[config.mk]
export PLATFORM = ihp-sg13g2
export DESIGN_NAME = rca6_seq_ctrl_flat
export DESIGN_NICKNAME = d
export VERILOG_FILES = /design/src/rtl/rca6_seq_ctrl_if.sv /design/src/rtl/rca6_seq_ctrl.sv /design/src/flat_wrapper.sv
export SDC_FILE = /design/constraint.sdc
export NUM_CORES = 1
export LEC_CHECK = 0
export BUFFER_PORTS_ARGS = -buffer_cell sg13g2_buf_2
export CAP_MARGIN = 20
export CORE_MARGIN = 22
export CORE_UTILIZATION = 40
export DETAILED_ROUTE_END_ITERATION = 7
export PLACE_DENSITY = 0.75
export SLEW_MARGIN = 5
export SYNTH_ARGS = -nofsm -noshare
export SYNTH_HDL_FRONTEND = slang
export SYNTH_SLANG_ARGS = --single-unit
[constraint.sdc]
create_clock -name clk -period 1.1 [get_ports clk]
set_input_delay 0.11 -clock clk [delete_from_list [all_inputs] [get_ports clk]]
set_output_delay 0.11 -clock clk [all_outputs]
set_load 0.02 [all_outputs]
[src/rtl/rca6_seq_ctrl_if.sv]
// rca6_seq_ctrl_if: client-side start/operand/result bundle for the multi-limb adder sequencer
interface rca6_seq_ctrl_if #(parameter int LIMBS = 4);
   localparam int W = 6 * LIMBS;
   logic start, sub, ready, done, cout, ovf;
   logic [W-1:0] a, b, sum;
   modport master (output start, sub, a, b, input ready, done, sum, cout, ovf);
   modport slave (input start, sub, a, b, output ready, done, sum, cout, ovf);
endinterface

[src/rtl/rca6_seq_ctrl.sv]
// rca6_seq_ctrl: time-shares one external 6-bit adder for 6*LIMBS-bit add/sub, LSB limb first
module rca6_seq_ctrl #(parameter int LIMBS = 4) (
   input  logic             clk,
   input  logic             rst_n,
   rca6_seq_ctrl_if.slave   bus,
   output logic [5:0]       add_a,
   output logic [5:0]       add_b,
   output logic             add_cin,
   input  logic [5:0]       add_so,
   input  logic             add_cout
);
   localparam int W = 6 * LIMBS;
   localparam int IW = $clog2(LIMBS);
   typedef enum logic [1:0] {IDLE, RUN, DONE} state_t;
   state_t state, nxt;
   logic [W-1:0] a_reg, b_reg;
   logic carry;
   logic [IW-1:0] idx;
   logic last;
   assign last = idx == IW'(LIMBS - 1);
   always_ff @(posedge clk or negedge rst_n)
      if (!rst_n) state <= IDLE;
      else state <= nxt;
   always_comb begin
      nxt = state;
      bus.ready = 1'b0;
      bus.done = 1'b0;
      add_a = '0;
      add_b = '0;
      add_cin = 1'b0;
      nxt = state == IDLE ? (bus.start ? RUN : IDLE) : state == RUN ? (last ? DONE : RUN) : IDLE;
      bus.ready = state == IDLE;
      bus.done = state == DONE;
      add_a = state == RUN ? a_reg[6*idx +: 6] : '0;
      add_b = state == RUN ? b_reg[6*idx +: 6] : '0;
      add_cin = state == RUN && carry;
   end
   // subtraction is A + ~B + 1: invert B once at launch and seed the carry register with 1
   always_ff @(posedge clk or negedge rst_n)
      if (!rst_n) begin
         a_reg <= '0;
         b_reg <= '0;
         carry <= 1'b0;
         idx <= '0;
         bus.sum <= '0;
         bus.cout <= 1'b0;
         bus.ovf <= 1'b0;
      end else if (state == IDLE && bus.start) begin
         a_reg <= bus.a;
         b_reg <= bus.sub ? ~bus.b : bus.b;
         carry <= bus.sub;
         idx <= '0;
      end else if (state == RUN) begin
         bus.sum[6*idx +: 6] <= add_so;
         carry <= add_cout;
         idx <= last ? idx : idx + IW'(1);
         if (last) begin
            bus.cout <= add_cout;
            bus.ovf <= (a_reg[W-1] == b_reg[W-1]) && (add_so[5] != a_reg[W-1]);
         end
      end
endmodule

[src/flat_wrapper.sv]
// flat-port wrapper written by rule: the top's interface ports become plain ports
module rca6_seq_ctrl_flat 
#(parameter int LIMBS = 4)
  (clk, rst_n, add_a, add_b, add_cin, add_so, add_cout, bus_start, bus_sub, bus_a, bus_b, bus_ready, bus_done, bus_sum, bus_cout, bus_ovf);
  rca6_seq_ctrl_if #(.LIMBS(LIMBS)) bus_i ();
  input  logic clk;
  input  logic rst_n;
  output logic [5:0] add_a;
  output logic [5:0] add_b;
  output logic add_cin;
  input  logic [5:0] add_so;
  input  logic add_cout;
  input wire logic [$bits(bus_i.start)-1:0] bus_start;
  input wire logic [$bits(bus_i.sub)-1:0] bus_sub;
  input wire logic [$bits(bus_i.a)-1:0] bus_a;
  input wire logic [$bits(bus_i.b)-1:0] bus_b;
  output wire logic [$bits(bus_i.ready)-1:0] bus_ready;
  output wire logic [$bits(bus_i.done)-1:0] bus_done;
  output wire logic [$bits(bus_i.sum)-1:0] bus_sum;
  output wire logic [$bits(bus_i.cout)-1:0] bus_cout;
  output wire logic [$bits(bus_i.ovf)-1:0] bus_ovf;
  assign bus_i.start = bus_start;
  assign bus_i.sub = bus_sub;
  assign bus_i.a = bus_a;
  assign bus_i.b = bus_b;
  assign bus_ready = bus_i.ready;
  assign bus_done = bus_i.done;
  assign bus_sum = bus_i.sum;
  assign bus_cout = bus_i.cout;
  assign bus_ovf = bus_i.ovf;
  rca6_seq_ctrl #(.LIMBS(LIMBS)) u_core (.clk(clk), .rst_n(rst_n), .bus(bus_i), .add_a(add_a), .add_b(add_b), .add_cin(add_cin), .add_so(add_so), .add_cout(add_cout));
endmodule
* Word-level counts from Yosys, hierarchy flattened
Index checks and enable logic that the tools add are counted.
** Storage, ports and cells
- Register bits :: 79
- Latch bits :: 0
- RAM bits :: 0
- ROM bits :: 0
- Bits of input ports :: 59
- Output and inout port bits :: 41
- Word-level logic and storage cells :: 44
- Memories kept :: 0
** Cells by class
- $add $sub $neg :: 2
- $mul :: 1
- Divide/modulo/power cells :: 0
- $lt $le $gt $ge :: 0
- Eq/ne operators :: 6
- Shift-type cells :: 4
- Multiplexer cells :: 13
- Bitwise logic cells :: 2
- Reduce and logical (&&, ||, !) cells :: 8
** Operator list (number)
- variable part select 24 x 6 -> 6 bit :: 2
- negation 5 -> 34 bit :: 1
- variable shift 6 x 34 -> 24 bit, first input constant :: 1
- variable part select 6 x 34 -> 24 bit :: 1
- bitwise mux 24 bit :: 1
- two-way mux 24 bit :: 1
- inverter 24 bit :: 1
- two-way mux 2 bit :: 6
- two-way mux 6 bit :: 2
- equality test 2 bit, second input constant :: 2
- multiplier 2 x 2 -> 4 bit, first input constant :: 1
- AND reduction 2 bit :: 2
- logical AND 1 bit :: 3
- two-way mux 1 bit :: 3
- AND reduction 3 bit :: 1
- adder 2 x 1 -> 2 bit, second input constant :: 1
- equality test 2 x 1 -> 1 bit, second input constant :: 1
- zero test 2 bit :: 1
- inequality test 2 bit, second input constant :: 1
- nonzero test 2 bit :: 1
- equality test 1 bit :: 1
- inequality test 1 bit :: 1
- inverter 1 bit :: 1

* Longest topological paths before layout
Gate-level depths: netlist of run 1.
- Depth in word-level cells :: 4
- Mapped depth :: 5
- Depth with buffers taken out :: 3

* Worst setup path after synthesis of run 1
No wires, ideal clock.
- Kind :: flip-flop to flip-flop
- Start :: reg u_core.state[0]
- End :: reg, netlist name u_core.bus.cout
- Setup time :: 122 ps
- Data arrival time :: 727 ps
- Data required time :: 978 ps
- Slack :: 251 ps
- Stages on the path, launching flop included :: 6
- Cell sequence :: dfrbpq_1 -> nor2b_2 -> buf_8 -> and2_1 -> buf_8 -> mux2_1
** On the way
- Word-level cells in the longest chain between the ends :: 4
** RTL lines
- from (decl) :: line rca6_seq_ctrl.sv:15 : state_t state, nxt;
- from (signal assigned) :: line rca6_seq_ctrl.sv:23 : else state <= nxt;
- zero test 2 bit :: line rca6_seq_ctrl.sv:48 : end else if (state == IDLE && bus.start) begin
- logical AND 1 bit :: line rca6_seq_ctrl.sv:48
- inverter 1 bit (no source line)
- AND reduction 3 bit (no source line) (*)
Every way passes the cells marked *; elsewhere a longest branch is shown, timed or not.
A chain may end at the register's enable or synchronous reset.

* Worst setup path after layout of run 1
- Start :: reg u_core.idx[0]
- End :: out add_a[0]
** On the way
- Word-level cells in the longest chain between the ends :: 3
** RTL lines
- from (decl) :: line rca6_seq_ctrl.sv:18 : logic [IW-1:0] idx;
- from (signal assigned) :: line rca6_seq_ctrl.sv:56 : idx <= last ? idx : idx + IW'(1);
- multiplier 2 x 2 -> 4 bit :: line rca6_seq_ctrl.sv:34 : add_a = state == RUN ? a_reg[6*idx +: 6] : '0;
- variable part select 24 x 6 -> 6 bit :: line rca6_seq_ctrl.sv:34
- two-way mux 6 bit :: line rca6_seq_ctrl.sv:34
- to (decl) :: line flat_wrapper.sv:8 : output logic [5:0] add_a;
Every way passes these cells.

==> results of run 1 <==
## metrics by stage
stage / std cells / worst slack [ps] / utilization / TNS, ps
after floorplan: 240 / 251 / - / 0
after global routing: 412 / -149 / 0.531 / -1800
after detailed placement: 358 / 97.1 / 0.461 / 0
after global placement: 358 / 121 / 0.461 / 0
final: 412 / -81.9 / 0.531 / -935
after CTS: 413 / -95.8 / 0.530 / -1070
## placed cells by master (no fill, tap or decap), drive strengths merged
cell type / count
mux2: 76
a21oi: 2
nor2: 1
xor2: 24
dlygate4sd3: 32
o21ai: 2
and3: 1
and2: 15
nand2b: 3
nand3b: 3
inv: 1
nand2: 1
buf: 157
dfrbpq: 79
nor3: 1
mux4: 12
nor2b: 2
## report_power, final
part	internal, mW	switching (mW)	total, mW
Combinational	2.96	1.82	4.78
Sequential	5.89	0.543	6.43
Clock	1.10	0.722	1.82
Total	9.94	3.09	13.0
## cells by family (layout without fill, tap and decap cells)
logic type	count (synthesis)	after routing	share of synthesized area
AND/OR/NAND/NOR	27	27	0.0404
AO/OA/AOI/OAI	4	4	0.00543
buffers and inverters	18	190	0.0486
XOR/XNOR	24	24	0.0521
flip-flops	79	79	0.579
multiplexers	88	88	0.275
## routing by layer
metal	track usage	vias up	wire, um
Metal1	-	1267	-
Metal2	0.145	1051	7060
Metal3	0.102	11	6070
Metal4	0	0	42
Metal5	0	-	0
## repair_timing
| action | CTS | global route |
|---|---|---|
| setup buffers | 5 | 0 |
| hold endpoints to repair | 48 | 0 |
| gates resized for setup | 23 | 4 |
| endpoints found under the setup margin | 13 | 25 |
| pin swaps | 2 | 0 |
| hold buffers | 32 | 0 |
## worst max-delay path, stage by stage (launching register included)
cell and delay [ps]:
dfrbpq_2 230, buf_16 110, mux4_1 220, and2_2 100, buf_8 80
## worst paths after layout
kind	end	startpoint	slack (ps)	cells past startpoint
max	add_a[0]	u_core.idx[0]	-80	4
min	u_core.b_reg[3]	bus_b[3]	30	3
max reg2reg	u_core.bus.sum[23]	u_core.idx[0]	90	5
min reg2reg	u_core.bus.sum[15]	u_core.bus.sum[15]	320	1
max in group asynchronous	u_core.a_reg[5]	rst_n	630	3
min in group asynchronous	u_core.bus.sum[16]	rst_n	60	1
## area by class of cell
class                   count  share of cell area
flip-flops and latches     79               0.439
multi-input cells         143               0.283
repair buffers            172               0.232
clock buffers              17              0.0445
clock inverters             1            0.000618
==> impl_metrics.xml, run 1 <==
<?xml version="1.0" encoding="UTF-8"?>
<metrics>
  <group name="status">
    <metric name="status" unit="">finished with violations</metric>
    <metric name="violations" unit="">max-fanout violations, negative setup slack</metric>
  </group>
  <group name="timing">
    <metric name="skew" unit="ps">5.20</metric>
    <metric name="worst_slew_margin_rel" unit="">0.903</metric>
    <metric name="clock.fmax" unit="MHz">846</metric>
    <metric name="finalSetupViolCount" unit="">13</metric>
    <metric name="pins_over_their_fanout_limit" unit="">1</metric>
    <metric name="rsz0062_at_grt" unit="">yes</metric>
    <metric name="fin_crit_sh" unit="">1.07</metric>
    <metric name="finalHoldViolations" unit="">0</metric>
    <metric name="slew_violations" unit="">0</metric>
    <metric name="min_period" unit="ps">1180</metric>
    <metric name="finalWorstSetupSlack" unit="ps">-81.9</metric>
    <metric name="fin_worst_hold_slack" unit="ps">28.2</metric>
    <metric name="tightestPinTransition" unit="ps">242</metric>
  </group>
  <group name="worst_setup_path">
    <metric name="worst_ep_required_time" unit="ps">990</metric>
    <metric name="timing_worst_setup_path_type" unit="">reg -&gt; out</metric>
    <metric name="startpoint_type" unit="">flop</metric>
    <metric name="end_kind" unit="">primary output</metric>
    <metric name="maximum_fanout_along_the_worst_path" unit="">8</metric>
    <metric name="worst_ep_arrival_time" unit="ps">1070</metric>
  </group>
  <group name="yosys">
    <metric name="yosysWarningCount" unit="">1</metric>
    <metric name="synth.ff_latch_count" unit="">79</metric>
    <metric name="syn-instance-count" unit="">240</metric>
    <metric name="netlist_top_cells_area" unit="">dfrbpq_1, mux2_1, mux4_1, xor2_1, buf_8</metric>
    <metric name="post-synth-top-area-fraction" unit="">0.579</metric>
    <metric name="yosys.cell_count.top_type" unit="">dfrbpq_1</metric>
    <metric name="syn_area" unit="mm2">0.00669</metric>
    <metric name="average_cell_area_after_synthesis" unit="um2">27.9</metric>
    <metric name="synth_cell_types" unit="">19</metric>
    <metric name="yosys_most_used_dff" unit="">dfrbpq_1</metric>
    <metric name="synth_top_area_cell" unit="">dfrbpq_1</metric>
    <metric name="synth_commonest_cells" unit="">dfrbpq_1, mux2_1, xor2_1</metric>
    <metric name="syn_nets" unit="">299</metric>
    <metric name="synth-seq-area-share" unit="">0.579</metric>
  </group>
  <group name="clock_network">
    <metric name="cts.sink_count" unit="">79</metric>
    <metric name="cts-root-buf" unit="">buf_4</metric>
    <metric name="cts.reportedPaths.clkPinSlew" unit="ps">30</metric>
    <metric name="h-tree-depth" unit="">4</metric>
    <metric name="cts_inserted_buffers" unit="">17</metric>
    <metric name="cts_tree" unit="">built</metric>
    <metric name="clock_tree.buffer_depth" unit="">2</metric>
    <metric name="clock_latency_late_sink" unit="ps">330</metric>
  </group>
  <group name="grt">
    <metric name="grt_start_max_net_pins" unit="">17</metric>
    <metric name="number_of_global_route_vias_before_repair" unit="">2728</metric>
    <metric name="groute.usage.overall" unit="">0.0605</metric>
    <metric name="antenna_violations_before_repair" unit="">0</metric>
    <metric name="global_route_wire_length_before_repair" unit="um">19800</metric>
    <metric name="grt-ovfl-total" unit="">0</metric>
  </group>
  <group name="placement">
    <metric name="gp_congestion" unit="">0.546</metric>
    <metric name="dp_hpwl" unit="um">9800</metric>
    <metric name="postPlaceCellArea" unit="mm2">0.00765</metric>
    <metric name="place.port_buffers" unit="">99</metric>
  </group>
  <group name="final_layout">
    <metric name="final-seq-area" unit="mm2">0.00387</metric>
    <metric name="finish.net_count" unit="">472</metric>
    <metric name="syn_to_final_growth" unit="%">31.8</metric>
    <metric name="antennaDiodeCount" unit="">0</metric>
    <metric name="number_of_inserted_filler_cells_in_the_final_layout" unit="">860</metric>
    <metric name="share_of_layout_cells_above_drive_strength_1" unit="">0.359</metric>
    <metric name="final_design_area_no_fill" unit="mm2">0.00881</metric>
    <metric name="multi_input_comb_area" unit="mm2">0.00250</metric>
  </group>
  <group name="floorplan">
    <metric name="floorplan.die.height" unit="um">173</metric>
    <metric name="floorplan.tapcells" unit="">0</metric>
    <metric name="num_rows" unit="">34</metric>
    <metric name="floorplan.die_area" unit="mm2">0.0300</metric>
    <metric name="starting_density_of_the_core" unit="">0.403</metric>
    <metric name="core_area" unit="mm2">0.0166</metric>
    <metric name="ios" unit="">100</metric>
    <metric name="floorplan.die.width" unit="um">173</metric>
  </group>
  <group name="detailed_routing">
    <metric name="routedWlPerCell" unit="um">32.0</metric>
    <metric name="totalWireLength" unit="um">13200</metric>
    <metric name="vias" unit="">2329</metric>
    <metric name="viasPerCell" unit="">5.65</metric>
    <metric name="postRouteAntennaNets" unit="">0</metric>
    <metric name="drtIter0Drc" unit="">79</metric>
    <metric name="drcViolationCount" unit="">0</metric>
    <metric name="detail_route.first_pass.iterations" unit="">4</metric>
  </group>
  <group name="power_and_ir_drop">
    <metric name="post-layout-total-power" unit="mW">13.0</metric>
    <metric name="power-per-cell-area" unit="mW/mm2">1480</metric>
    <metric name="power.static_leakage" unit="nW">569</metric>
    <metric name="peakVddDrop" unit="mV">15.6</metric>
  </group>
  <group name="job">
    <metric name="max_cap_viol_count" unit="">0</metric>
  </group>
  <group name="hold_path">
    <metric name="hold_path_class" unit="">in -&gt; reg</metric>
  </group>
</metrics>
Power figures use the tool's default switching activity.
==> inputs of run 2 (changes only) <==
Settings changed: CORE_UTILIZATION 40 to 45, PLACE_DENSITY 0.75 to 0.81.
==> impl_metrics.xml, run 2 (synthesis results as in run 1) <==
<?xml version="1.0" encoding="UTF-8"?>
<metrics>
  <group name="final_layout">
    <metric name="antennaDiodeCount" unit="">0</metric>
    <metric name="finish.net_count" unit="">475</metric>
    <metric name="finalCoreUtilization" unit="">0.603</metric>
    <metric name="final_design_area_no_fill" unit="mm2">0.00885</metric>
    <metric name="layout.cells.non_filler" unit="">415</metric>
    <metric name="syn_to_final_growth" unit="%">32.4</metric>
    <metric name="share_of_layout_cells_above_drive_strength_1" unit="">0.359</metric>
    <metric name="layout.cells.most_common" unit="">buf_2</metric>
    <metric name="most-common-layout-cells" unit="">buf_2, mux2_1, dfrbpq_1</metric>
  </group>
  <group name="power_and_ir_drop">
    <metric name="peakVddDrop" unit="mV">32.6</metric>
    <metric name="power.static_leakage" unit="nW">448</metric>
    <metric name="power-per-cell-area" unit="mW/mm2">1480</metric>
  </group>
  <group name="placement">
    <metric name="dp_cells" unit="">360</metric>
    <metric name="place.port_buffers" unit="">99</metric>
    <metric name="dp_hpwl" unit="um">9870</metric>
    <metric name="gp_congestion" unit="">0.567</metric>
    <metric name="postPlaceCellArea" unit="mm2">0.00762</metric>
  </group>
  <group name="grt">
    <metric name="global_route_wire_length_before_repair" unit="um">19300</metric>
    <metric name="grt-ovfl-total" unit="">0</metric>
    <metric name="groute.usage.overall" unit="">0.0631</metric>
    <metric name="grt_start_max_net_pins" unit="">17</metric>
    <metric name="number_of_global_route_vias_before_repair" unit="">2684</metric>
    <metric name="antenna_violations_before_repair" unit="">0</metric>
  </group>
  <group name="timing">
    <metric name="worst_slew_margin_rel" unit="">0.889</metric>
    <metric name="pins_over_their_fanout_limit" unit="">1</metric>
    <metric name="finalHoldViolations" unit="">0</metric>
    <metric name="finalWorstSetupSlack" unit="ps">-75.7</metric>
    <metric name="fin_worst_hold_slack" unit="ps">20.4</metric>
    <metric name="finalSetupViolCount" unit="">12</metric>
    <metric name="slew_violations" unit="">0</metric>
    <metric name="timing.setup.tns" unit="ps">-773</metric>
    <metric name="rsz0062_at_grt" unit="">yes</metric>
    <metric name="clock.fmax" unit="MHz">851</metric>
    <metric name="fin_crit_sh" unit="">1.07</metric>
    <metric name="min_period" unit="ps">1180</metric>
    <metric name="tightestPinTransition" unit="ps">279</metric>
    <metric name="skew" unit="ps">3.10</metric>
  </group>
  <group name="floorplan">
    <metric name="floorplan.die_area" unit="mm2">0.0275</metric>
    <metric name="core_area" unit="mm2">0.0147</metric>
    <metric name="floorplan.die.width" unit="um">166</metric>
    <metric name="ios" unit="">100</metric>
    <metric name="num_rows" unit="">32</metric>
    <metric name="starting_density_of_the_core" unit="">0.455</metric>
    <metric name="floorplan.tapcells" unit="">0</metric>
    <metric name="floorplan.die.height" unit="um">166</metric>
  </group>
  <group name="detailed_routing">
    <metric name="drcViolationCount" unit="">0</metric>
    <metric name="wirelength_metal2" unit="um">6740</metric>
    <metric name="metal4WireLength" unit="um">6</metric>
    <metric name="viasPerCell" unit="">5.67</metric>
    <metric name="routed-wl-metal3" unit="um">5990</metric>
    <metric name="routedWlPerCell" unit="um">30.7</metric>
    <metric name="postRouteAntennaNets" unit="">0</metric>
    <metric name="detail_route.first_pass.iterations" unit="">4</metric>
    <metric name="drtIter0Drc" unit="">59</metric>
    <metric name="totalWireLength" unit="um">12700</metric>
    <metric name="vias" unit="">2353</metric>
  </group>
  <group name="worst_setup_path">
    <metric name="critical-path-max-stage-delay" unit="ps">230</metric>
    <metric name="startpoint_type" unit="">flop</metric>
    <metric name="maximum_fanout_along_the_worst_path" unit="">8</metric>
    <metric name="critical_path.slowest_cell" unit="">dfrbpq_2</metric>
    <metric name="worst_ep_required_time" unit="ps">990</metric>
    <metric name="timing_worst_setup_path_type" unit="">reg -&gt; out</metric>
    <metric name="critical_path_buf_inv_count" unit="">2</metric>
    <metric name="worst_ep_arrival_time" unit="ps">1070</metric>
    <metric name="timing.critical_path.cells" unit="">buf_16 &gt; mux4_1 &gt; and2_2 &gt; buf_8</metric>
    <metric name="end_kind" unit="">primary output</metric>
    <metric name="path_delay_family" unit="">flip-flops</metric>
  </group>
  <group name="clock_network">
    <metric name="cts_tree" unit="">built</metric>
    <metric name="cts-root-buf" unit="">buf_4</metric>
    <metric name="cts.reportedPaths.clkPinSlew" unit="ps">30</metric>
    <metric name="cts_inserted_buffers" unit="">17</metric>
    <metric name="clock_tree.buffer_depth" unit="">2</metric>
    <metric name="cts.sink_count" unit="">79</metric>
    <metric name="clock_latency_late_sink" unit="ps">330</metric>
    <metric name="h-tree-depth" unit="">4</metric>
  </group>
  <group name="hold_path">
    <metric name="hold_path_class" unit="">in -&gt; async</metric>
  </group>
  <group name="status">
    <metric name="violations" unit="">max-fanout violations, negative setup slack</metric>
    <metric name="status" unit="">finished with violations</metric>
  </group>
  <group name="job">
    <metric name="max_cap_viol_count" unit="">0</metric>
  </group>
</metrics>
-- run 2: metrics by stage --
stage / worst slack (ps) / power [mW]
global placement: 87.3 / 10.5
global route: -141 / 13.7
detailed placement: 61.2 / 10.6
floorplan: 251 / 9.44
finish: -75.7 / 13.1
CTS: -106 / 13.1
-- run 2: worst register-to-register path, stage by stage (launching register included) --
cell and delay (ps):
dfrbpq_2 180, buf_1 90, nor2_2 90, nand2_1 110
buf_1 120, buf_1 160, mux2_1 170
-- run 2: what timing repair did --
action,4_1_cts,5_1_grt
pin swaps,4,2
setup buffers,4,1
endpoints found under the hold margin,44,1
setup endpoints to repair,13,21
resized for setup,26,10
hold buffers,31,1
-- run 2: layout make-up --
cell class	count	area (um2)
Clock buffer	17	392
Clock inverter	1	5.44
Fill cell	710	5840
Multi-Input combinational cell	143	2500
Sequential cell	79	3880
Timing Repair Buffer	175	2080
-- run 2: power breakdown --
part | internal, mW | switching, mW
clock network | 1.10 | 0.705
registers | 5.89 | 0.536
logic | 3.07 | 1.84
total | 10.1 | 3.08
-- run 2: metal layers --
layer	up-vias	share of wire	track usage
Metal1	1273	-	-
Metal2	1076	0.53	0.150
Metal3	4	0.47	0.107
Metal4	0	0.00047	0
Metal5	-	0	0
-- run 2: worst paths after layout --
| kind | startpoint | endpoint | slack (ps) | cells past startpoint |
|---|---|---|---|---|
| worst max-delay path | u_core.idx[0] | add_a[2] | -80 | 4 |
| worst min-delay path | rst_n | u_core.bus.sum[11] | 20 | 1 |
| worst max register to register | u_core.state[0] | u_core.b_reg[17] | 60 | 6 |
| worst min register to register | u_core.bus.sum[21] | u_core.bus.sum[21] | 310 | 1 |
| max in group asynchronous | rst_n | u_core.b_reg[0] | 630 | 3 |
| min in group clk | bus_b[15] | u_core.b_reg[15] | 30 | 3 |
==> inputs of run 3 (changes only) <==
Settings changed: BUFFER_PORTS_ARGS -buffer_cell sg13g2_buf_2 to not set, DONT_BUFFER_PORTS set to 1, PLACE_DENSITY 0.81 to 0.73.
==> impl_metrics.xml, run 3 (synthesis results as in run 1) <==
<?xml version="1.0" encoding="UTF-8"?>
<metrics>
  <group name="status">
    <metric name="status" unit="">finished with violations</metric>
    <metric name="violations" unit="">negative hold slack, max-fanout violations, negative setup slack</metric>
  </group>
  <group name="clock_network">
    <metric name="cts_hold_buffers" unit="">58</metric>
    <metric name="cts-root-buf" unit="">buf_4</metric>
    <metric name="h-tree-depth" unit="">4</metric>
    <metric name="cts.reportedPaths.clkPinSlew" unit="ps">30</metric>
    <metric name="clock_latency_late_sink" unit="ps">330</metric>
    <metric name="clock_tree.buffer_depth" unit="">2</metric>
    <metric name="cts.sink_count" unit="">79</metric>
    <metric name="cts_inserted_buffers" unit="">17</metric>
    <metric name="cts_tree" unit="">built</metric>
  </group>
  <group name="floorplan">
    <metric name="ios" unit="">100</metric>
    <metric name="floorplan.die_area" unit="mm2">0.0275</metric>
    <metric name="floorplan.die.width" unit="um">166</metric>
    <metric name="core_area" unit="mm2">0.0147</metric>
    <metric name="floorplan.tapcells" unit="">0</metric>
    <metric name="floorplan.die.height" unit="um">166</metric>
    <metric name="num_rows" unit="">32</metric>
    <metric name="starting_density_of_the_core" unit="">0.455</metric>
  </group>
  <group name="worst_setup_path">
    <metric name="maximum_fanout_along_the_worst_path" unit="">5</metric>
    <metric name="worst_ep_arrival_time" unit="ps">1030</metric>
    <metric name="end_kind" unit="">primary output</metric>
    <metric name="worst_ep_required_time" unit="ps">990</metric>
    <metric name="timing_worst_setup_path_type" unit="">reg -&gt; out</metric>
    <metric name="rrSetupSlack" unit="ps">60</metric>
    <metric name="startpoint_type" unit="">flop</metric>
  </group>
  <group name="detailed_routing">
    <metric name="detail_route.first_pass.iterations" unit="">3</metric>
    <metric name="viasPerCell" unit="">6.12</metric>
    <metric name="drtIter0Drc" unit="">44</metric>
    <metric name="wirelength_metal2" unit="um">6680</metric>
    <metric name="routedWlPerCell" unit="um">37.6</metric>
    <metric name="routed-wl-metal3" unit="um">5570</metric>
    <metric name="totalWireLength" unit="um">12300</metric>
    <metric name="vias" unit="">1995</metric>
    <metric name="metal4WireLength" unit="um">0</metric>
    <metric name="postRouteAntennaNets" unit="">0</metric>
    <metric name="drcViolationCount" unit="">0</metric>
  </group>
  <group name="timing">
    <metric name="rsz0062_at_grt" unit="">yes</metric>
    <metric name="finalHoldViolations" unit="">79</metric>
    <metric name="pins_over_their_fanout_limit" unit="">1</metric>
    <metric name="fin_crit_sh" unit="">1.03</metric>
    <metric name="slew_violations" unit="">0</metric>
    <metric name="fin_worst_hold_slack" unit="ps">-116</metric>
    <metric name="worst_slew_margin_rel" unit="">0.892</metric>
    <metric name="clock.fmax" unit="MHz">879</metric>
    <metric name="skew" unit="ps">4.51</metric>
    <metric name="finalWorstSetupSlack" unit="ps">-38.0</metric>
    <metric name="finalSetupViolCount" unit="">13</metric>
    <metric name="min_period" unit="ps">1140</metric>
    <metric name="timing.setup.tns" unit="ps">-290</metric>
    <metric name="tightestPinTransition" unit="ps">272</metric>
  </group>
  <group name="grt">
    <metric name="gr_util_metal2" unit="">0.153</metric>
    <metric name="grt-ovfl-total" unit="">0</metric>
    <metric name="grt.metal4_usage" unit="">0</metric>
    <metric name="global_route_wire_length_before_repair" unit="um">18000</metric>
    <metric name="grt_start_max_net_pins" unit="">80</metric>
    <metric name="grt.metal3_usage" unit="">0.0974</metric>
    <metric name="antenna_violations_before_repair" unit="">0</metric>
    <metric name="number_of_global_route_vias_before_repair" unit="">2225</metric>
    <metric name="groute.usage.overall" unit="">0.0610</metric>
    <metric name="globalRoute.busiestLayer" unit="">Metal2</metric>
  </group>
  <group name="final_layout">
    <metric name="final-seq-area" unit="mm2">0.00387</metric>
    <metric name="share_of_layout_cells_above_drive_strength_1" unit="">0.147</metric>
    <metric name="multi_input_comb_area" unit="mm2">0.00251</metric>
    <metric name="layout.cells.most_common" unit="">dfrbpq_1</metric>
    <metric name="antennaDiodeCount" unit="">0</metric>
    <metric name="layout.cells.non_filler" unit="">326</metric>
    <metric name="finish.net_count" unit="">386</metric>
    <metric name="syn_to_final_growth" unit="%">21.1</metric>
    <metric name="final_design_area_no_fill" unit="mm2">0.00810</metric>
    <metric name="most-common-layout-cells" unit="">dfrbpq_1, mux2_1, dlygate4sd3_1</metric>
    <metric name="finalCoreUtilization" unit="">0.551</metric>
    <metric name="number_of_inserted_filler_cells_in_the_final_layout" unit="">711</metric>
  </group>
  <group name="hold_path">
    <metric name="hold_path_class" unit="">in -&gt; async</metric>
  </group>
  <group name="power_and_ir_drop">
    <metric name="post-layout-total-power" unit="mW">12.1</metric>
    <metric name="power-per-cell-area" unit="mW/mm2">1500</metric>
    <metric name="peakVddDrop" unit="mV">15.5</metric>
    <metric name="power.static_leakage" unit="nW">490</metric>
  </group>
  <group name="placement">
    <metric name="dp_cells" unit="">243</metric>
    <metric name="postPlaceCellArea" unit="mm2">0.00657</metric>
    <metric name="gp_congestion" unit="">0.559</metric>
    <metric name="place.port_buffers" unit="">0</metric>
    <metric name="worst_setup_slack_post_dpl" unit="ps">98.0</metric>
    <metric name="dp_hpwl" unit="um">8510</metric>
  </group>
  <group name="job">
    <metric name="max_cap_viol_count" unit="">0</metric>
  </group>
</metrics>
run 3: what timing repair did:
item,4_1_cts,5_1_grt
gates resized for setup,27,2
pin swaps,5,0
endpoints found under the hold margin,156,79
gates cloned,0,0
setup endpoints to repair,13,17
setup buffers,3,0
run 3: area by class of cell:
cell class	instances	area share
Clock buffer	17	0.0484
Sequential cell	79	0.478
Multi-Input combinational cell	143	0.310
Timing Repair Buffer	86	0.162
Clock inverter	1	0.000672
run 3: path summary, 6_finish.rpt:
| path | start | endpoint | cells past startpoint |
|---|---|---|---|
| min | rst_n | u_core.a_reg[9] | 0 |
| max in group asynchronous | rst_n | u_core.bus.sum[12] | 0 |
| max reg2reg | u_core.idx[0] | u_core.bus.sum[20] | 5 |
| min in group clk | add_so[5] | u_core.bus.ovf | 3 |
| min reg2reg | u_core.a_reg[15] | u_core.a_reg[15] | 1 |
| max | u_core.idx[0] | add_b[0] | 3 |
run 3: metal layers:
metal   vias to the layer above  share of wire
Metal5                        -              0
Metal1                     1105              -
Metal2                      890           0.55
Metal4                        0              0
Metal3                        0           0.45
run 3: worst max-delay path: stages, from the launching register on:
cell and delay [ps]:
dfrbpq_2 230, buf_8 110, mux4_1 230, and2_2 120
run 3: power breakdown:
part | switching, mW | internal (mW) | total [mW]
Combinational | 1.26 | 2.29 | 3.55
Clock | 0.710 | 1.10 | 1.81
Sequential | 0.870 | 5.89 | 6.76
